===== src/rtl/msi_cpu_requester.sv =====
// CPU-side MSI snooping requester for a small direct-mapped cache.
// Turns CPU reads/writes into bus read_miss / write_miss / invalidate
// operations and keeps the per-line MSI state, including the effect of
// operations snooped from other caches.
module msi_cpu_requester #(
    parameter int LINES  = 4,
    parameter int ADDR_W = 8
) (
    input  logic              clock,
    input  logic              reset_n,
    input  logic              cpu_valid,
    input  logic              cpu_rw,
    input  logic [ADDR_W-1:0] cpu_addr,
    output logic              cpu_ready,
    output logic              cpu_hit,
    output logic              bus_req,
    input  logic              bus_grant,
    output logic              bus_valid,
    output logic [1:0]        bus_op,
    output logic [ADDR_W-1:0] bus_addr,
    output logic              bus_wb,
    output logic [ADDR_W-1:0] bus_wb_addr,
    input  logic              snoop_valid,
    input  logic [1:0]        snoop_op,
    input  logic [ADDR_W-1:0] snoop_addr,
    output logic              snoop_wb
);

    localparam int IDX_W = $clog2(LINES);
    localparam int TAG_W = ADDR_W - IDX_W;

    localparam logic [1:0] ST_INV = 2'b00;
    localparam logic [1:0] ST_EXC = 2'b01;
    localparam logic [1:0] ST_SHR = 2'b10;

    localparam logic [1:0] OP_RM  = 2'b00;
    localparam logic [1:0] OP_WM  = 2'b01;
    localparam logic [1:0] OP_INV = 2'b10;

    typedef enum logic [1:0] {
        IDLE  = 2'b00,
        REQ   = 2'b01,
        ISSUE = 2'b10,
        DONE  = 2'b11
    } fsm_t;

    fsm_t              fsm_r;
    logic [1:0]        op_r;
    logic [ADDR_W-1:0] addr_r;
    logic              wb_r;
    logic [ADDR_W-1:0] wb_addr_r;

    logic [1:0]        line_state_r [LINES];
    logic [TAG_W-1:0]  line_tag_r   [LINES];

    // Line states after this cycle's snoop has been applied.
    logic [1:0]        snp_state_s  [LINES];
    logic              snoop_wb_set_s;

    logic [IDX_W-1:0]  snoop_idx_s;
    logic [TAG_W-1:0]  snoop_tag_s;
    logic [IDX_W-1:0]  cpu_idx_s;
    logic [TAG_W-1:0]  cpu_tag_s;
    logic [IDX_W-1:0]  pend_idx_s;

    logic [1:0]        cur_state_s;
    logic              tag_match_s;
    logic              hit_s;
    logic              victim_wb_s;
    logic [ADDR_W-1:0] victim_addr_s;
    logic [1:0]        pend_state_s;
    logic [1:0]        op_adj_s;
    logic              wb_adj_s;

    assign snoop_idx_s = snoop_addr[IDX_W-1:0];
    assign snoop_tag_s = snoop_addr[ADDR_W-1:IDX_W];
    assign cpu_idx_s   = cpu_addr[IDX_W-1:0];
    assign cpu_tag_s   = cpu_addr[ADDR_W-1:IDX_W];
    assign pend_idx_s  = addr_r[IDX_W-1:0];

    // Apply the snooped operation to a copy of the line states; our own
    // ISSUE cycle ignores snoops since the bus carries our transaction.
    always_comb begin
        for (int i = 0; i < LINES; i++) begin
            snp_state_s[i] = line_state_r[i];
        end
        snoop_wb_set_s = 1'b0;
        if (snoop_valid && (fsm_r != ISSUE) &&
            (line_state_r[snoop_idx_s] != ST_INV) &&
            (line_tag_r[snoop_idx_s] == snoop_tag_s)) begin
            case (snoop_op)
                OP_RM: begin
                    if (line_state_r[snoop_idx_s] == ST_EXC) begin
                        snp_state_s[snoop_idx_s] = ST_SHR;
                        snoop_wb_set_s           = 1'b1;
                    end else begin
                        snp_state_s[snoop_idx_s] = line_state_r[snoop_idx_s];
                    end
                end
                OP_WM, OP_INV: snp_state_s[snoop_idx_s] = ST_INV;
                default:       snp_state_s[snoop_idx_s] = line_state_r[snoop_idx_s];
            endcase
        end else begin
            snoop_wb_set_s = 1'b0;
        end
    end

    // Hit/victim evaluation for the CPU request on post-snoop state, and
    // adjustment of the pending operation when a snoop hits its line.
    always_comb begin
        cur_state_s   = snp_state_s[cpu_idx_s];
        tag_match_s   = (line_tag_r[cpu_idx_s] == cpu_tag_s);
        hit_s         = (cur_state_s != ST_INV) && tag_match_s;
        victim_wb_s   = (cur_state_s == ST_EXC) && !tag_match_s;
        victim_addr_s = {line_tag_r[cpu_idx_s], cpu_idx_s};
        pend_state_s  = snp_state_s[pend_idx_s];
        if ((op_r == OP_INV) && (pend_state_s == ST_INV)) begin
            op_adj_s = OP_WM;
        end else begin
            op_adj_s = op_r;
        end
        if (wb_r && (pend_state_s == ST_EXC)) begin
            wb_adj_s = 1'b1;
        end else begin
            wb_adj_s = 1'b0;
        end
    end

    // Request FSM with its latched operation and registered port outputs.
    always_ff @(posedge clock or negedge reset_n) begin
        if (!reset_n) begin
            fsm_r       <= IDLE;
            op_r        <= OP_RM;
            addr_r      <= {ADDR_W{1'b0}};
            wb_r        <= 1'b0;
            wb_addr_r   <= {ADDR_W{1'b0}};
            cpu_ready   <= 1'b0;
            cpu_hit     <= 1'b0;
            bus_req     <= 1'b0;
            bus_valid   <= 1'b0;
            bus_op      <= 2'b00;
            bus_addr    <= {ADDR_W{1'b0}};
            bus_wb      <= 1'b0;
            bus_wb_addr <= {ADDR_W{1'b0}};
            snoop_wb    <= 1'b0;
        end else begin
            cpu_ready   <= 1'b0;
            cpu_hit     <= 1'b0;
            bus_req     <= 1'b0;
            bus_valid   <= 1'b0;
            bus_op      <= 2'b00;
            bus_addr    <= {ADDR_W{1'b0}};
            bus_wb      <= 1'b0;
            bus_wb_addr <= {ADDR_W{1'b0}};
            snoop_wb    <= snoop_wb_set_s;
            case (fsm_r)
                IDLE: begin
                    if (cpu_valid) begin
                        addr_r    <= cpu_addr;
                        wb_addr_r <= victim_addr_s;
                        if (hit_s && (!cpu_rw || (cur_state_s == ST_EXC))) begin
                            fsm_r     <= DONE;
                            cpu_ready <= 1'b1;
                            cpu_hit   <= 1'b1;
                        end else if (hit_s) begin
                            op_r    <= OP_INV;
                            wb_r    <= 1'b0;
                            bus_req <= 1'b1;
                            fsm_r   <= REQ;
                        end else begin
                            op_r    <= cpu_rw ? OP_WM : OP_RM;
                            wb_r    <= victim_wb_s;
                            bus_req <= 1'b1;
                            fsm_r   <= REQ;
                        end
                    end else begin
                        fsm_r <= IDLE;
                    end
                end
                REQ: begin
                    op_r <= op_adj_s;
                    wb_r <= wb_adj_s;
                    if (bus_grant) begin
                        fsm_r       <= ISSUE;
                        bus_valid   <= 1'b1;
                        bus_op      <= op_adj_s;
                        bus_addr    <= addr_r;
                        bus_wb      <= wb_adj_s;
                        bus_wb_addr <= wb_addr_r;
                    end else begin
                        bus_req <= 1'b1;
                        fsm_r   <= REQ;
                    end
                end
                ISSUE: begin
                    fsm_r     <= DONE;
                    cpu_ready <= 1'b1;
                    cpu_hit   <= 1'b0;
                end
                DONE: begin
                    fsm_r <= IDLE;
                end
                default: begin
                    fsm_r <= IDLE;
                end
            endcase
        end
    end

    // Line state/tag storage: snoop effects every cycle, own fill/upgrade
    // at the closing edge of ISSUE.
    always_ff @(posedge clock or negedge reset_n) begin
        if (!reset_n) begin
            for (int i = 0; i < LINES; i++) begin
                line_state_r[i] <= ST_INV;
                line_tag_r[i]   <= {TAG_W{1'b0}};
            end
        end else begin
            for (int i = 0; i < LINES; i++) begin
                line_state_r[i] <= snp_state_s[i];
            end
            if (fsm_r == ISSUE) begin
                case (op_r)
                    OP_RM: begin
                        line_state_r[pend_idx_s] <= ST_SHR;
                        line_tag_r[pend_idx_s]   <= addr_r[ADDR_W-1:IDX_W];
                    end
                    OP_WM: begin
                        line_state_r[pend_idx_s] <= ST_EXC;
                        line_tag_r[pend_idx_s]   <= addr_r[ADDR_W-1:IDX_W];
                    end
                    OP_INV: begin
                        line_state_r[pend_idx_s] <= ST_EXC;
                    end
                    default: begin
                        line_state_r[pend_idx_s] <= snp_state_s[pend_idx_s];
                    end
                endcase
            end else begin
                line_state_r[pend_idx_s] <= snp_state_s[pend_idx_s];
            end
        end
    end

endmodule

===== config.mk =====
export PLATFORM = ihp-sg13g2
export DESIGN_NAME = msi_cpu_requester
export DESIGN_NICKNAME = d
export VERILOG_FILES = /design/src/rtl/msi_cpu_requester.sv
export SDC_FILE = /design/constraint.sdc
export NUM_CORES = 1
export LEC_CHECK = 0
export BUFFER_PORTS_ARGS = -buffer_cell sg13g2_buf_2
export CAP_MARGIN = 10
export CORE_AREA = 20 20 139 142
export DETAILED_ROUTE_END_ITERATION = 10
export DIE_AREA = 0 0 159 162
export GPL_ROUTABILITY_DRIVEN = 0
export PLACE_DENSITY = 0.74
export SYNTH_ARGS = -nofsm -noshare
export SYNTH_HDL_FRONTEND = slang
export SYNTH_SLANG_ARGS = --single-unit

===== constraint.sdc =====
create_clock -name clock -period 3.49 [get_ports clock]
set_input_delay 0.1745 -clock clock [delete_from_list [all_inputs] [get_ports clock]]
set_output_delay 0.1745 -clock clock [all_outputs]
set_load 0.01 [all_outputs]

===== ihp-sg13g2_excerpts/config.mk =====
# From ihp-sg13g2/config.mk (excerpt)
# The design's config.mk overrides what is set with ?=.
export DONT_USE_CELLS += \
sg13g2_lgcp_1 \
sg13g2_sighold \
sg13g2_slgcp_1 \
sg13g2_dfrbp_2
export MIN_ROUTING_LAYER    ?= Metal2
export MAX_ROUTING_LAYER    ?= Metal5

===== ihp-sg13g2_excerpts/tech.lef =====
# From ihp-sg13g2/lef/sg13g2_tech.lef (excerpt)
LAYER Metal2
  TYPE ROUTING ;
  DIRECTION VERTICAL ;
  PITCH 0.48 ;
  WIDTH 0.20 ;
END Metal2
LAYER Metal3
  TYPE ROUTING ;
  DIRECTION HORIZONTAL ;
  PITCH 0.42 ;
  WIDTH 0.20 ;
END Metal3
LAYER Metal4
  TYPE ROUTING ;
  DIRECTION VERTICAL ;
  PITCH 0.48 ;
  WIDTH 0.20 ;
END Metal4
LAYER Metal5
  TYPE ROUTING ;
  DIRECTION HORIZONTAL ;
  PITCH 0.42 ;
  WIDTH 0.20 ;
END Metal5
# From ihp-sg13g2/lef/sg13g2_stdcell.lef (excerpt)
SITE CoreSite
  CLASS CORE ;
  SIZE 0.48 BY 3.78 ;
END CoreSite

===== ihp-sg13g2_excerpts/setRC.tcl =====
# From ihp-sg13g2/setRC.tcl (excerpt)
# Resistance in kohm and capacitance in pF, per um of wire. Final timing uses extracted values instead.
set_layer_rc -layer Metal2 -resistance 2.53519E-03 -capacitance 1.69121E-04
set_layer_rc -layer Metal3 -resistance 1.54329E-03 -capacitance 1.82832E-04
set_layer_rc -layer Metal4 -resistance 6.31424E-04 -capacitance 1.66454E-04
set_layer_rc -layer Metal5 -resistance 6.84051E-04 -capacitance 8.57431E-05
set_wire_rc -signal -resistance 2.07259E-03 -capacitance 1.73072E-04
set_wire_rc -clock -resistance 2.48603E-03 -capacitance 1.44812E-04

===== ihp-sg13g2_excerpts/cells.lib =====
/* An excerpt, not the whole library; the values are those that the flow read. Cells: for some kinds
   of gate, the type with the most instances after synthesis of run 1. It also covers part of the
   worst setup path after synthesis of run 1. Delay tables are given for some arcs of that path. Of
   an arc's conditions, only those that set its delay on the path are kept. Everything else is left
   out. */
/* ihp-sg13g2/lib/sg13g2_stdcell_typ_1p20V_25C.lib */
library (sg13g2_stdcell_typ_1p20V_25C) {
  delay_model : table_lookup;
  capacitive_load_unit (1,pf);
  leakage_power_unit : "1pW";
  time_unit : "1ns";
  voltage_unit : "1V";
  nom_temperature : 25;
  nom_voltage : 1.2;
  operating_conditions (sg13g2_stdcell_typ_1p20V_25C) {
    process : 1;
    temperature : 25;
    voltage : 1.2;
  }
  lu_table_template (TIMING_DELAY_7x7ds1) {
    variable_1 : input_net_transition;
    variable_2 : total_output_net_capacitance;
  }
  cell (sg13g2_and2_1) {
    area : 9.072;
    cell_leakage_power : 137.61;
    pin (X) {
      direction : "output";
      function : "(A*B)";
    }
    pin (A) {
      direction : "input";
      capacitance : 0.00254256;
      rise_capacitance : 0.00254437;
      fall_capacitance : 0.00254074;
    }
    pin (B) {
      direction : "input";
      capacitance : 0.00253612;
      rise_capacitance : 0.0025895;
      fall_capacitance : 0.00248274;
    }
  }
  cell (sg13g2_and4_2) {
    area : 16.3296;
    pin (X) {
      direction : "output";
      function : "(A*B*C*D)";
      timing () {
        related_pin : "B";
        timing_sense : positive_unate;
        timing_type : combinational;
        cell_rise (TIMING_DELAY_7x7ds1) {
          index_1 ("0.0186, 0.0966, 0.174, 0.3294, 0.6408, 1.263, 2.5074");
          index_2 ("0.001, 0.0468, 0.078, 0.1296, 0.216, 0.36, 0.6");
          values ( \
            "0.155848, 0.25536, 0.30266, 0.376285, 0.496737, 0.69657, 1.02923", \
            "0.186775, 0.286222, 0.333966, 0.40784, 0.528726, 0.729299, 1.0614", \
            "0.213057, 0.31363, 0.361474, 0.435589, 0.556512, 0.756445, 1.08883", \
            "0.255704, 0.359395, 0.407489, 0.482379, 0.603375, 0.803227, 1.13588", \
            "0.320903, 0.430683, 0.48027, 0.554422, 0.675076, 0.875278, 1.20759", \
            "0.414826, 0.538418, 0.589043, 0.663242, 0.784082, 0.982781, 1.3152", \
            "0.547761, 0.693038, 0.749237, 0.828113, 0.949777, 1.14785, 1.47862" \
          );
        }
      }
    }
    pin (A) {
      direction : "input";
      capacitance : 0.00237367;
      rise_capacitance : 0.00236495;
      fall_capacitance : 0.0023824;
    }
    pin (B) {
      direction : "input";
      capacitance : 0.00249258;
      rise_capacitance : 0.00253172;
      fall_capacitance : 0.00245345;
    }
    pin (C) {
      direction : "input";
      capacitance : 0.00249039;
      rise_capacitance : 0.00253879;
      fall_capacitance : 0.00244199;
    }
    pin (D) {
      direction : "input";
      capacitance : 0.0024971;
      rise_capacitance : 0.00255491;
      fall_capacitance : 0.00243929;
    }
  }
  cell (sg13g2_dfrbpq_1) {
    area : 48.9888;
    cell_leakage_power : 510.516;
    pin (Q) {
      direction : "output";
      function : "IQ";
    }
    pin (CLK) {
      direction : "input";
      capacitance : 0.00276968;
      rise_capacitance : 0.00296935;
      fall_capacitance : 0.00253673;
    }
    pin (D) {
      direction : "input";
      capacitance : 0.00141962;
      rise_capacitance : 0.00140953;
      fall_capacitance : 0.00142972;
    }
    pin (RESET_B) {
      direction : "input";
      capacitance : 0.00508666;
      rise_capacitance : 0.00509659;
      fall_capacitance : 0.00507838;
    }
    ff (IQ,IQN) {
      clear : "RESET_B'";
      clocked_on : "CLK";
      next_state : "D";
    }
  }
  cell (sg13g2_mux2_1) {
    area : 18.144;
    cell_leakage_power : 246.339;
    pin (X) {
      direction : "output";
      function : "(!S*A0)+(S*A1)";
      timing () {
        related_pin : "S";
        timing_sense : negative_unate;
        timing_type : combinational;
        when : "(A0 * !A1)";
        cell_fall (TIMING_DELAY_7x7ds1) {
          index_1 ("0.0186, 0.0966, 0.174, 0.3294, 0.6408, 1.263, 2.5074");
          index_2 ("0.001, 0.0234, 0.039, 0.0648, 0.108, 0.18, 0.3");
          values ( \
            "0.138607, 0.204684, 0.240811, 0.299048, 0.395457, 0.555442, 0.821987", \
            "0.171992, 0.237997, 0.274246, 0.332492, 0.428918, 0.58914, 0.855724", \
            "0.193266, 0.259153, 0.295551, 0.353757, 0.450214, 0.610351, 0.876965", \
            "0.223782, 0.289763, 0.326061, 0.384371, 0.480781, 0.640974, 0.90745", \
            "0.268417, 0.334422, 0.370815, 0.429111, 0.525507, 0.685743, 0.952196", \
            "0.330238, 0.396961, 0.433315, 0.491585, 0.588106, 0.748273, 1.01484", \
            "0.412935, 0.481315, 0.517845, 0.576458, 0.672935, 0.833431, 1.0999" \
          );
        }
      }
    }
    pin (A0) {
      direction : "input";
      capacitance : 0.00278055;
      rise_capacitance : 0.00282301;
      fall_capacitance : 0.00273808;
    }
    pin (A1) {
      direction : "input";
      capacitance : 0.00288461;
      rise_capacitance : 0.0029269;
      fall_capacitance : 0.00284232;
    }
    pin (S) {
      direction : "input";
      capacitance : 0.00505031;
      rise_capacitance : 0.00509659;
      fall_capacitance : 0.00500403;
    }
  }
  cell (sg13g2_nand2_1) {
    area : 7.2576;
    cell_leakage_power : 81.2456;
    pin (Y) {
      direction : "output";
      function : "!(A*B)";
    }
    pin (A) {
      direction : "input";
      capacitance : 0.00288593;
      rise_capacitance : 0.00292764;
      fall_capacitance : 0.00284422;
    }
    pin (B) {
      direction : "input";
      capacitance : 0.00297812;
      rise_capacitance : 0.00309603;
      fall_capacitance : 0.0028602;
    }
  }
  cell (sg13g2_xor2_1) {
    area : 14.5152;
    pin (X) {
      direction : "output";
      function : "(A^B)";
      timing () {
        related_pin : "B";
        timing_sense : positive_unate;
        timing_type : combinational;
        when : "!A";
        cell_fall (TIMING_DELAY_7x7ds1) {
          index_1 ("0.0186, 0.0966, 0.174, 0.3294, 0.6408, 1.263, 2.5074");
          index_2 ("0.001, 0.0234, 0.039, 0.0648, 0.108, 0.18, 0.3");
          values ( \
            "0.0809645, 0.141876, 0.177067, 0.234528, 0.330408, 0.490294, 0.756544", \
            "0.112178, 0.174534, 0.210026, 0.267472, 0.363279, 0.522967, 0.78912", \
            "0.133433, 0.197358, 0.233275, 0.290774, 0.386687, 0.546587, 0.812502", \
            "0.163567, 0.230612, 0.266597, 0.324382, 0.420676, 0.5805, 0.846538", \
            "0.203263, 0.277128, 0.313833, 0.37142, 0.467291, 0.6271, 0.893498", \
            "0.253888, 0.337879, 0.376417, 0.43392, 0.530161, 0.689753, 0.955462", \
            "0.313236, 0.417072, 0.460775, 0.52154, 0.618794, 0.779204, 1.04564" \
          );
        }
      }
    }
    pin (A) {
      direction : "input";
      capacitance : 0.00574527;
      rise_capacitance : 0.00581365;
      fall_capacitance : 0.00567688;
    }
    pin (B) {
      direction : "input";
      capacitance : 0.00513561;
      rise_capacitance : 0.00521677;
      fall_capacitance : 0.00505445;
    }
  }
}

# Word-level counts from Yosys, hierarchy flattened
# Index checks and enable logic that the tools add are counted.
[op_classes] magnitude_cmp=5 n_eq_ne=15 muxes=65 bitwise=14 n_reduce_logical=26
[ops] cell="$mux 8" count=7
[ops] cell="$mux 2" count=17
[ops] cell="$pmux 8 s2" count=2
[ops] cell="$mux 6" count=5
[ops] cell="$bmux 6 s2" count=2
[ops] cell="$bwmux 24" count=1
[ops] cell="$mux 1" count=18
[ops] cell="$bwmux 8" count=2
[ops] cell="$and 4x4->4" count=3
[ops] cell="$bmux 2 s2" count=3
[ops] cell="$demux 6 s2" count=1
[ops] cell="$eq 2x1->1 const B" count=6
[ops] cell="$eq 6x6->1" count=2
[ops] cell="$not 4->4" count=3
[ops] cell="$or 4x4->4" count=3
[ops] cell="$logic_and 1x1->1" count=10
[ops] cell="$ge 3x3->1 const B" count=3
[ops] cell="$not 2->3" count=3
[ops] cell="$and 8x8->8" count=1
[ops] cell="$demux 2 s2" count=2
[ops] cell="$eq 2x2->1 const B" count=4
[ops] cell="$logic_not 2->1" count=4
[ops] cell="$not 8->8" count=1
[ops] cell="$pmux 2 s4" count=1
[ops] cell="other kinds (10)" count=21
[totals] reg_bits=77 inputBits=24 out_inout_bits=24 elab_cells=147

# Depth between registers and ports, before layout
# Gate-level depths: netlist of run 1.
[depth] depth_word=19 depth_mapped=12 depth_no_buf=10

# Least setup slack after synthesis of run 1
# Ideal clock, no wire load.
[synth_path] path_type="input port to flip-flop" from="input port snoop_addr[0]" to="register op_r[0]" setup_ns=0.122 arrival_ns=1.940 t_required_ns=3.368 slack_ns=1.428 path_stages=11 path_cell_list="buf_16 > mux4_1 > xor2_1 > nor4_2 > and4_2 > nand2_2 > and2_1 > mux4_1 > mux2_2 > o21ai_1 > mux2_1"
[synth_between] elab_chain_len=19 elab_cells_between_ends=46 cone_classes="2 x order compare; 4 x eq/ne; 23 x mux; 6 x bitwise; 11 x reduce/logical"
[synth_rtl] element="from (decl)" line_no="25" source="input logic [ADDR_W-1:0] snoop_addr,"
[synth_rtl] element="$not 2->3 (implied by the code) *"
[synth_rtl] element="$ge 3x3->1 (implied by the code) / $lt 3x1->1 (equally long branches)"
[synth_rtl] element="$logic_and 1x1->1 (implied by the code)"
[synth_rtl] element="$mux 2 (implied by the code)"
[synth_rtl] element="$demux 2 s2"
[synth_rtl] element="$not 4->4 (no line)"
[synth_rtl] element="$and 4x4->4 (no line)"
[synth_rtl] element="$mux 8" line_no="93" source="if (line_state_r[snoop_idx_s] == ST_EXC) begin"
[synth_rtl] element="[... 2 more ...]"
[synth_rtl] element="$bmux 2 s2" line_no="111" source="cur_state_s = snp_state_s[cpu_idx_s];"
[synth_rtl] element="$mux 2 (implied by the code) (2 in series)" line_no="111"
[synth_rtl] element="$reduce_bool 2->1" line_no="113" source="hit_s = (cur_state_s != ST_INV) && tag_match_s;"
[synth_rtl] element="$logic_and 1x1->1" line_no="113"
[synth_rtl] element="$mux 2" line_no="165" source="end else if (hit_s) begin"
[synth_rtl] element="$mux 2" line_no="161" source="if (hit_s && (!cpu_rw || (cur_state_s == ST_EXC))) begin"
[synth_rtl] element="$mux 2" line_no="158" source="if (cpu_valid) begin"
[synth_rtl] element="$pmux 2 s2" line_no="156" source="case (fsm_r)"
[synth_rtl] element="to (signal assigned)" line_no="171" source="op_r <= cpu_rw ? OP_WM : OP_RM;"
[synth_rtl] element="to (signal assigned)" line_no="181" source="op_r <= op_adj_s;"
[synth_rtl] element="to (decl)" line_no="48" source="logic [1:0] op_r;"
# Mark *: on every way between the ends. The rest lies on a longest branch, timed or not. The select of a mux whose other input is x is not followed.
# A chain may end at the register's enable or synchronous reset.

# Worst setup path in the final report of run 1
# Ends and elaborated chain as after synthesis.

# Use of the excerpt's cells after synthesis of run 1
[synth_cell_usage] cell="dfrbpq_1" count=73 total_area_um2=3576.2
[synth_cell_usage] cell="mux2_1" count=48 total_area_um2=870.9
[synth_cell_usage] cell="and2_1" count=22 total_area_um2=199.6
[synth_cell_usage] cell="nand2_1" count=20 total_area_um2=145.2
[synth_cell_usage] cell="xor2_1" count=7 total_area_um2=101.6
[synth_cell_usage] cell="and4_2" count=1 total_area_um2=16.3
[synth_cell_usage] cell="types not in the excerpt (26)" count=145 total_area_um2=1986.3
[synth_cell_usage] cell="total" count=316 total_area_um2=6896.1

# Cell delays on the worst setup path before layout of run 1
# Ideal clock, no wire load.
[synth_launch] path_type="input port to flip-flop" port_arrival_ns=0.1745
[synth_path_arcs] cell="buf_16" pins="A->X" edge_in_out="rise->rise" in_slew_ns=0.0000 load_cap_pF=0.0625 cell_delay_ns=0.0591 t_out_ns=0.2336
[synth_path_arcs] cell="mux4_1" pins="S0->X" edge_in_out="rise->fall" in_slew_ns=0.0286 load_cap_pF=0.0050 cell_delay_ns=0.2146 t_out_ns=0.4482
[synth_path_arcs] cell="xor2_1" pins="B->X" edge_in_out="fall->fall" in_slew_ns=0.0448 load_cap_pF=0.0057 cell_delay_ns=0.1044 t_out_ns=0.5526
[synth_path_arcs] cell="nor4_2" pins="B->Y" edge_in_out="fall->rise" in_slew_ns=0.0580 load_cap_pF=0.0274 cell_delay_ns=0.2779 t_out_ns=0.8305
[synth_path_arcs] cell="and4_2" pins="B->X" edge_in_out="rise->rise" in_slew_ns=0.2865 load_cap_pF=0.0182 cell_delay_ns=0.2826 t_out_ns=1.1131
[synth_path_arcs] cell="nand2_2" pins="B->Y" edge_in_out="rise->fall" in_slew_ns=0.0764 load_cap_pF=0.0025 cell_delay_ns=0.0547 t_out_ns=1.1678
[synth_path_arcs] cell="and2_1" pins="B->X" edge_in_out="fall->fall" in_slew_ns=0.0290 load_cap_pF=0.0056 cell_delay_ns=0.0777 t_out_ns=1.2456
[synth_path_arcs] cell="mux4_1" pins="A0->X" edge_in_out="fall->fall" in_slew_ns=0.0288 load_cap_pF=0.0110 cell_delay_ns=0.1994 t_out_ns=1.4450
[synth_path_arcs] cell="mux2_2" pins="S->X" edge_in_out="fall->fall" in_slew_ns=0.0628 load_cap_pF=0.0124 cell_delay_ns=0.1669 t_out_ns=1.6119
[synth_path_arcs] cell="o21ai_1" pins="A1->Y" edge_in_out="fall->rise" in_slew_ns=0.0511 load_cap_pF=0.0102 cell_delay_ns=0.1437 t_out_ns=1.7556
[synth_path_arcs] cell="mux2_1" pins="S->X" edge_in_out="rise->fall" in_slew_ns=0.1382 load_cap_pF=0.0014 cell_delay_ns=0.1847 t_out_ns=1.9403
[synth_path_end] arrival_ns=1.9403 t_required_ns=3.3681 slack_ns=1.4278

==> reports/metrics.yaml, run 1 <==
reg2regPathDepth: 9
skew_ns: 0.008178
wl_um: 11780
cts.path.max_buffers: 2
hold_slack_ns: 0.03003
dpl.hpwl_um: 9165
grt_usage_pct: 6.376
worst_pin_slew_ns: 0.6763
drt_iter0_drc: 139
crit_required_ns: 3.70
ant_nets: 0
pin_count: 48
path_clk_slew_ns: 0.03
slew_headroom_pct: 73.03
finalNonFillerCells: 398
cp_max_fo: 8
period_needed_ns: 2.379
p_leak_uw: 0.4387
core_area_um2: 13890
seqPwrFrac_pct: 56.5
synth_cells: 316
irDropWorstVdd_v: 0.003219
yosysWarnings: 1
intPower_uw: 2373
ctsResizeCount: 0
synth_top_area_share_pct: 51.86
drtPass1Iterations: 4
synthTopCellsByArea: "dfrbpq_1 (52%), mux2_1 (13%), mux4_1 (7.7%), and2_1 (2.9%), nand2_1 (2.1%)"
cts.sink_count: 73
cap_violations: 0
violations: "max-fanout violations"
vias_per_cell: 6.588
fmax_mhz: 420.3
arrival_ns: 2.59
synth_nets: 340
total_power_uw: 3127
cts_root_buf: "buf_4"
row_count: 31
drv_slew: 0
r2r-end: "op_r[0]$_DFFE_PN0P_"
setup-tns-final_ns: 0
grt_pass1_vias: 2768
num_vias: 2622
initial_utilization_pct: 49.64
cts.htree.levels: 4
io_buffers: 47
p_clk_share_pct: 18.4
dieArea_um2: 25760
antenna_found_initial: 0
p_sw_share_pct: 24.11
cts_tree: "built"
yosysMostFrequentCell: "dfrbpq_1"
cp-end-kind: "flop"
pwr_density_cell_nw_per_um2: 408.1
drc: 0
globalRouteOverflowTotal: 0
dp_cells: 373
grt_max_degree: 17
finalSetupViolCount: 0
wl_per_cell_um: 29.59
die_h_um: 162
areaGrowthSynthToFinish_pct: 11.10
clock_latency_ns: 0.33
yosysTopAreaCell: "dfrbpq_1"
path_class: "input pin to flop"
critPathLaunch: "snoop_addr[0]"
syn_area_per_cell_um2: 21.82
r2r-start: "line_tag_r[21]$_DFFE_PN0P_"
drive_above_1_share_pct: 18.09
numCtsBuffers: 17
rsz0062_at_grt: "no"
fp.dieW_um: 159
synth-seq-cells: 73
fillCellCount: 725
status: "finished, violations left"
fin_nets: 417
period_share_pct: 68.18
combPwrFrac_pct: 25.2
drv_fanout: 1
rrSetupSlack_ns: 1.13
grt_first_pass_wirelength_um: 18300
start_kind: "input pin"
nWellTaps: 0
synth_commonest_cells: "dfrbpq_1 (73), mux2_1 (48), and2_1 (22)"
syn-cell-area_um2: 6897
p_sw_uw: 754.1
n_antenna_cell: 0
hold_viol_final: 0
min_path_type: "input pin to async pin"
yosysSeqAreaShare_pct: 51.86
ys_types: 32
synth_ff_type: "dfrbpq_1"
flip-flops by register name, summed over array words and instances, names as in the netlist:
name	count
addr_r	8
bus_addr	6
bus_op	2
bus_req	1
bus_valid	1
bus_wb	1
bus_wb_addr	8
cpu_hit	1
cpu_ready	1
fsm_r	2
line_state_r	8
line_tag_r	24
op_r	2
snoop_wb	1
wb_addr_r	6
wb_r	1
layout make-up:
cell class / instances / area, um^2 / share of cell area, %
Inverter: 4 / 21.77 / 0.2842
Clock buffer: 17 / 391.9 / 5.115
Sequential cell: 73 / 3576 / 46.67
Clock inverter: 7 / 38.10 / 0.4973
Timing Repair Buffer: 73 / 624.2 / 8.146
Multi-Input combinational cell: 224 / 3010 / 39.28
worst max path at each step:
stage / endpoint / slack [ns]
after floorplan: op_r[0]$_DFFE_PN0P_ / 1.43
after global placement: op_r[0]$_DFFE_PN0P_ / 0.95
after detailed placement: wb_r$_DFFE_PN0P_ / 0.86
after CTS: wb_r$_DFFE_PN0P_ / 1.21
after global routing: op_r[0]$_DFFE_PN0P_ / 1.02
final: op_r[0]$_DFFE_PN0P_ / 1.11
critical path, stage by stage:
cell      delay, ns
buf_2          0.10
buf_1          0.21
mux2_1         0.21
mux2_1         0.14
a221oi_1       0.44
nand4_1        0.28
a22oi_1        0.19
mux4_1         0.25
mux2_2         0.22
o21ai_1        0.17
mux2_1         0.20
timing repair:
action                                 4_1_cts  5_1_grt
hold buffers                                 1        0
setup endpoints to repair                    0        0
setup buffers                                0        0
endpoints found under the hold margin        2        0
cells by family after synthesis:
group,count (synthesis),synth area share (%)
XOR/XNOR,14,2.947
flip-flops,73,51.86
AO/OA/AOI/OAI,40,5.861
AND/OR/NAND/NOR,107,14.18
buffers and inverters,19,4.499
multiplexers,63,20.65
per-layer routing:
layer	global-route usage (%)	vias up	wire length [um]
Metal5	0	-	0
Metal4	0.2146	0	451
Metal3	9.706	73	5044
Metal2	16.48	1183	6281
Metal1	-	1366	-
power groups by stage:
stage / combinational, uW / clock (uW) / sequential [uW]
3_5_place_dp: 784 / 0 / 1780
2_1_floorplan: 611 / 0 / 1720
3_3_place_gp: 769 / 0 / 1770
6_report: 787 / 575 / 1770
4_1_cts: 786 / 588 / 1770
5_1_grt: 852 / 621 / 1790
cell usage in the layout (no fill, tap or decap), types with 2 or more instances in the layout:
master and instances:
dfrbpq_1 73, mux2_1 48, buf_2 47, buf_1 25, and2_1 22, nand2_1 20
buf_8 16, mux4_1 14, nor2b_1 13, a22oi_1 12, o21ai_1 12, a21oi_1 11
inv_1 11, nor2_1 10, nand2b_1 10, nand4_1 10, xnor2_1 7, xor2_1 7
or2_1 5, a21o_1 4, nand3_1 4, nor2_2 2, nor4_1 2, nand2_2 2
nor3_1 2
per-stage QoR:
| stage | setup WS [ns] | util, % | cell area, um^2 |
|---|---|---|---|
| global placement | 0.9455 | 51.94 | 7216 |
| detailed placement | 0.8555 | 51.94 | 7216 |
| finish | 1.111 | 55.15 | 7662 |
| global route | 1.023 | 55.15 | 7662 |
| CTS | 1.210 | 55.15 | 7662 |
| floorplan | 1.428 | - | 6897 |
(Power assumes the default switching activity.)
==> inputs of run 2 (changes only) <==
==> config.mk (replaced) <==
export PLATFORM = ihp-sg13g2
export DESIGN_NAME = msi_cpu_requester
export DESIGN_NICKNAME = d
export VERILOG_FILES = /design/src/rtl/msi_cpu_requester.sv
export SDC_FILE = /design/constraint.sdc
export NUM_CORES = 1
export LEC_CHECK = 0
export ABC_AREA = 1
export BUFFER_PORTS_ARGS = -buffer_cell sg13g2_buf_2
export CAP_MARGIN = 10
export CORE_AREA = 20 20 145 148
export DETAILED_ROUTE_END_ITERATION = 10
export DIE_AREA = 0 0 165 168
export GPL_ROUTABILITY_DRIVEN = 0
export PLACE_DENSITY = 0.75
export SYNTH_ARGS = -nofsm -noshare
export SYNTH_HDL_FRONTEND = slang
export SYNTH_SLANG_ARGS = --single-unit
==> constraint.sdc (replaced) <==
create_clock -name clock -period 2.1 [get_ports clock]
set_input_delay 0.105 -clock clock [delete_from_list [all_inputs] [get_ports clock]]
set_output_delay 0.105 -clock clock [all_outputs]
set_load 0.01 [all_outputs]
==> run 2 against run 1 <==
The flow still finishes with violations (max-fanout violations). Worst hold slack worse by 0.011 ns. Largest power group unchanged. First-iteration DRC count is 27% higher. Register-to-register slack worse by 0.92 ns. Wire length is 26% higher. Cell count is 60% higher. Clock power is 67% higher. Global-route usage is 1.2 points higher. Clock-buffer cell count stayed put. Non-clock buffer count is 14 higher. Cell area is 11% higher. Total power is 60% higher. Setup slack worse by 0.90 ns.
==> reports/metrics.yaml, run 2 <==
synth_commonest_cells: "nand2_1 (130), dfrbpq_1 (73), o21ai_1 (59)"
worst_pin_slew_ns: 0.2790
drc: 0
crit_path_frequent_cell: "nand2_2"
metal3_wirelength_um: 6640
cp-end-kind: "flop"
core_area_um2: 15570
mostFrequentLayoutCells: "nand2_1 (130), dfrbpq_1 (73), inv_1 (61), o21ai_1 (59), nor2_1 (55)"
initial_utilization_pct: 48.74
largest_reg_flops: 24
drv_fanout: 1
yosysWarnings: 1
path_class: "flop to flop"
setup_ws_ns: 0.2079
mostFrequentLayoutCell: "nand2_1"
cap_violations: 0
fin_nets: 657
fmax_mhz: 528.5
finalNonFillerCells: 638
num_vias: 3807
path_clk_slew_ns: 0.03
nWellTaps: 0
crit_chain: "nand3_1 > nand2_1 > nor2_2 > xnor2_1 > nor2_2 > nand2_2 > nor2_2 > buf_2 > nand3_1 > nand3_1 > nand3_1 > nand2_2 > nand2_2 > nand3_1 > nand2_2 > nand2_2 > nand2_1 > nand2_2"
intPower_uw: 3617
ys_types: 26
grt_usage_pct: 7.552
violations: "max-fanout violations"
start_kind: "flop"
fp.dieW_um: 165
path_delay_family: "simple AND/OR/NAND/NOR gates"
synth_nets: 571
pin_count: 48
numCtsBuffers: 17
rsz0062_at_grt: "no"
min_path_type: "input pin to async pin"
antenna_found_initial: 0
globalRouteOverflowTotal: 0
cts_tree: "built"
final_core_util_pct: 54.86
synth_top_area_share_pct: 47.13
r2r-end: "op_r[0]$_DFFE_PN0P_"
drv_slew: 0
regMostFlops: "line_tag_r"
drive_above_1_share_pct: 17.40
cts.path.max_buffers: 2
hold_viol_final: 0
drt_iter0_drc: 176
pre_cts_ws_ns: 0.01346
dieArea_um2: 27720
yosysSeqAreaShare_pct: 47.13
clock_latency_ns: 0.33
total_power_uw: 5014
period_needed_ns: 1.892
reg2regPathDepth: 18
io_buffers: 47
setup-tns-final_ns: 0
combPwrFrac_pct: 25.2
p_sw_uw: 1396
p_leak_uw: 0.4825
cts.sink_count: 73
worstSetupPathDepth: 18
p_clk_share_pct: 19.2
pwr_density_cell_nw_per_um2: 587.1
syn_area_per_cell_um2: 13.87
irDropWorstVdd_v: 0.007453
die_h_um: 168
synth-seq-cells: 73
cp_slowest_cell: "dfrbpq_1"
status: "finished, violations left"
synth_cells: 547
yosysTopAreaCell: "dfrbpq_1"
cts.htree.levels: 4
cts_root_buf: "buf_4"
skew_ns: 0.005273
row_count: 33
grt_pass1_vias: 3866
ant_nets: 0
worst-path-buf-inv: 1
crit_required_ns: 2.32
drtPass1Iterations: 4
yosysMostFrequentCell: "nand2_1"
dpl.hpwl_um: 11860
finalSetupViolCount: 0
wl_metal2_um: 7473
cp_max_fo: 7
period_share_pct: 90.10
synthTopCellsByArea: "dfrbpq_1 (47%), nand2_1 (12%), o21ai_1 (7.1%), nand3_1 (5.4%), nor2_1 (5.3%)"
n_antenna_cell: 0
grt_first_pass_wirelength_um: 23820
synth_ff_type: "dfrbpq_1"
syn-cell-area_um2: 7588
vias_per_cell: 5.967
wl_um: 14830
dp_cells: 604
slew_headroom_pct: 88.87
r2r-start: "line_tag_r[0]$_DFFE_PN0P_"
arrival_ns: 2.11
p_sw_share_pct: 27.84
crit_path_max_incr_delay_ns: 0.23
wl_metal4_um: 711
grt_max_degree: 17
rrSetupSlack_ns: 0.21
wl_per_cell_um: 23.24
areaGrowthSynthToFinish_pct: 12.55
seqPwrFrac_pct: 55.6
==> run 2: cell types whose count changed after synthesis, sizes merged, moves of 11 or more <==
cell | previous run | this run
mux4 | 14 | 0
a22oi | 12 | 1
nand3 | 4 | 45
nand2 | 22 | 159
nor2 | 12 | 67
mux2 | 49 | 0
o21ai | 12 | 59
and2 | 22 | 0
inv | 4 | 58
==> run 2: metrics by stage <==
step,hold WS [ns],instance area [um^2]
floorplan,0.2020,7588
finish,0.01891,8540
global route,0.02517,8540
CTS,0.01377,8515
global placement,0.2680,7971
detailed placement,0.2679,7971
==> run 2: worst max path at each step <==
stage,endpoint,from
after floorplan,op_r[1]$_DFFE_PN0P_,snoop_addr[1]
after global placement,op_r[0]$_DFFE_PN0P_,snoop_addr[0]
after detailed placement,op_r[0]$_DFFE_PN0P_,snoop_addr[0]
after CTS,op_r[0]$_DFFE_PN0P_,fsm_r[0]$_DFF_PN0_
after global routing,op_r[0]$_DFFE_PN0P_,line_tag_r[14]$_DFFE_PN0P_
final,op_r[0]$_DFFE_PN0P_,line_tag_r[0]$_DFFE_PN0P_
==> run 2: power by group through the flow <==
stage | clock network, uW | registers, uW | logic (uW)
floorplan | 0 | 2730 | 909
global placement | 0 | 2800 | 1200
detailed placement | 0 | 2810 | 1230
CTS | 972 | 2790 | 1250
global route | 1030 | 2830 | 1430
finish | 963 | 2790 | 1260
==> run 2: cell type report <==
cell class	instances	area [um^2]
Clock buffer	17	391.9
Clock inverter	7	38.10
Fill cell	889	7027
Inverter	58	330.2
Multi-Input combinational cell	396	3422
Sequential cell	73	3576
Timing Repair Buffer	87	782.0
==> run 2: worst reg2reg max path, delay by kind of cell, from the launching register on <==
| kind | cells | stage delay, ns |
|---|---|---|
| AND/OR/NAND/NOR | 16 | 1.29 |
| flip-flops | 1 | 0.23 |
| XOR/XNOR | 1 | 0.14 |
| buffers and inverters | 1 | 0.12 |
==> run 2: metal layers <==
layer | up-vias | global-route usage, % | part of all wire [%]
Metal1 | 1976 | - | -
Metal2 | 1739 | 18.45 | 50
Metal3 | 92 | 12.25 | 45
Metal4 | 0 | 0.09642 | 4.8
Metal5 | - | 0 | 0
==> run 2: cells by family (layout without fill, tap and decap cells) <==
kind of cell / Yosys count / in the layout / share of synthesized area [%]
xor gates and xnor gates: 11 / 11 / 2.104
buffers and inverters: 78 / 169 / 7.771
DFF: 73 / 73 / 47.13
and+or+nand+nor: 302 / 302 / 32.90
AOI/OAI and AO/OA: 83 / 83 / 10.09
==> run 2: repair_timing <==
action | in CTS | in global routing
hold buffers | 7 | 0
hold endpoints to repair | 9 | 0
resized for setup | 0 | 2
setup endpoints to repair | 0 | 6
setup buffers | 0 | 3
==> inputs of run 3 (changes only) <==
==> constraint.sdc (replaced) <==
create_clock -name clock -period 2.1 [get_ports clock]
set_input_delay 0.42 -clock clock [delete_from_list [all_inputs] [get_ports clock]]
set_output_delay 0.42 -clock clock [all_outputs]
set_load 0.01 [all_outputs]
==> run 3 against run 2 <==
The flow still finishes with violations (max-fanout violations). Cell area grew 4.6%. Via count is 4.9% higher. Die area is the same. Sequential power is essentially flat. Maximum frequency is 2.8% lower. Clock skew increased by 0.0025 ns. Worst hold slack gained 0.25 ns. Sequential cell count is the same. Register-to-register slack about the same. Cell count grew 7.8%. Non-clock buffer count rose by 50. Critical path type is now input pin to flop. Largest cell class unchanged.
==> reports/metrics.yaml, run 3 (synthesized netlist as in run 2, its figures left out) <==
violations: "max-fanout violations"
fin_nets: 707
hold_viol_final: 0
grt_usage_pct: 7.724
p_sw_uw: 1443
skew_ns: 0.007729
drv_fanout: 1
placed_cell_area_um2: 8408
path_clk_slew_ns: 0.03
cp_max_fo: 8
crit_path_frequent_cell: "nand2_2"
mostFrequentLayoutCell: "nand2_1"
path_delay_family: "simple AND/OR/NAND/NOR gates"
wl_um: 15440
cts_tree: "built"
fillCellCount: 886
drc: 0
drv_slew: 0
seqPwrFrac_pct: 54.3
period_needed_ns: 1.947
largest_reg_flops: 24
worst-path-buf-inv: 4
worst_pin_slew_ns: 0.2622
p_leak_uw: 0.4605
intPower_uw: 3694
globalRouteOverflowTotal: 0
fmax_mhz: 513.7
path_class: "input pin to flop"
crit_path_max_incr_delay_ns: 0.13
regMostFlops: "line_tag_r"
cp-end-kind: "flop"
status: "finished, violations left"
fp.dieW_um: 165
setup_ws_ns: 0.1534
min_path_type: "flop to flop"
hold_buffers: 0
combPwrFrac_pct: 26.9
grt_pass1_vias: 3965
arrival_ns: 2.16
crit_chain: "buf_4 > inv_4 > nor2_2 > buf_2 > nand2_2 > nand2_2 > nor2_2 > xor2_1 > nand3_1 > nor2_2 > buf_1 > nand3_1 > nand2_2 > nand3_1 > nand2_2 > nand2_2 > nand2_2 > nand3_1 > nand2_2 > nand2_2 > nand2_1 > nand2_2"
cts_root_buf: "buf_4"
grt_max_degree: 17
hold_slack_ns: 0.2737
io_buffers: 47
cts.sink_count: 73
period_share_pct: 92.70
wl_per_cell_um: 22.44
numCtsBuffers: 17
n_antenna_cell: 0
num_vias: 3995
irDropWorstVdd_v: 0.01129
finalNonFillerCells: 688
setup-tns-final_ns: 0
dieArea_um2: 27720
core_area_um2: 15570
die_h_um: 168
dp_cells: 659
drive_above_1_share_pct: 17.73
cts.htree.levels: 4
pwr_density_cell_nw_per_um2: 575.1
pre_cts_ws_ns: -0.1898
clock_latency_ns: 0.33
antenna_found_initial: 0
vias_per_cell: 5.807
crit_required_ns: 2.32
nWellTaps: 0
drt_iter0_drc: 219
drtPass1Iterations: 4
mostFrequentLayoutCells: "nand2_1 (128), buf_1 (84), dfrbpq_1 (73), inv_1 (62), o21ai_1 (59)"
slew_headroom_pct: 89.54
dpl.hpwl_um: 12240
p_clk_share_pct: 18.8
finalInstanceArea_um2: 8932
row_count: 33
ant_nets: 0
initial_utilization_pct: 48.74
start_kind: "input pin"
grt_first_pass_wirelength_um: 24440
cts.path.max_buffers: 2
cap_violations: 0
regArea_um2: 3576
finalSetupViolCount: 0
p_sw_share_pct: 28.09
pin_count: 48
multi_input_area_um2: 3453
cp_slowest_cell: "nand3_1"
areaGrowthSynthToFinish_pct: 17.72
[run 3: changes by cell type in the layout (fill, tap and decap cells not counted), moves of 2 or more]
cell | before | now
buf_1 | 32 | 84
dlygate4sd3_1 | 7 | 0
buf_8 | 16 | 19
buf_4 | 1 | 3
nand2_1 | 130 | 128
nand2_2 | 29 | 31
nor2b_1 | 19 | 17
nor2b_2 | 0 | 2
[run 3: final timing paths]
path,start,end,slack [ns],cells after the start
hold reg to reg,wb_addr_r[5]$_DFFE_PN0P_,bus_wb_addr[5]$_DFF_PN0_,0.27,1
hold / removal,wb_addr_r[5]$_DFFE_PN0P_,bus_wb_addr[5]$_DFF_PN0_,0.27,1
max in group asynchronous,reset_n,bus_wb_addr[7]$_DFF_PN0_,1.22,3
setup reg to reg,fsm_r[0]$_DFF_PN0_,op_r[1]$_DFFE_PN0P_,0.20,20
min in group asynchronous,reset_n,line_state_r[5]$_DFF_PN0_,0.34,1
setup / recovery,snoop_addr[0],op_r[1]$_DFFE_PN0P_,0.15,22
[run 3: area by class of cell]
class                   instances  area share (%)
clock inverters                 7          0.4266
multi-input cells             396           38.66
inverters                      58           3.677
clock buffers                  17           4.388
repair buffers                137           12.82
flip-flops and latches         73           40.04
[run 3: stage by stage]
stage / total power (uW) / utilization [%]
2_1_floorplan: 3636 / -
3_3_place_gp: 4090 / 54.01
3_5_place_dp: 4146 / 54.01
4_1_cts: 5122 / 56.77
5_1_grt: 5417 / 57.38
6_report: 5137 / 57.38
[run 3: what timing repair did]
action / 4_1_cts / 5_1_grt
setup buffers: 0 / 5
endpoints found under the setup margin: 0 / 8
gates resized for setup: 0 / 11
[run 3: layer usage]
layer	global-route usage (%)	wire, um
Metal2	19.14	8134
Metal3	12.39	6868
Metal4	0	433
Metal5	0	7
[run 3: power by group through the flow]
stage | registers [uW] | clock network [uW] | logic [uW]
2_1_floorplan | 2730 | 0 | 909
6_report | 2790 | 968 | 1380
3_3_place_gp | 2800 | 0 | 1290
4_1_cts | 2790 | 983 | 1350
3_5_place_dp | 2810 | 0 | 1340
5_1_grt | 2830 | 1040 | 1550
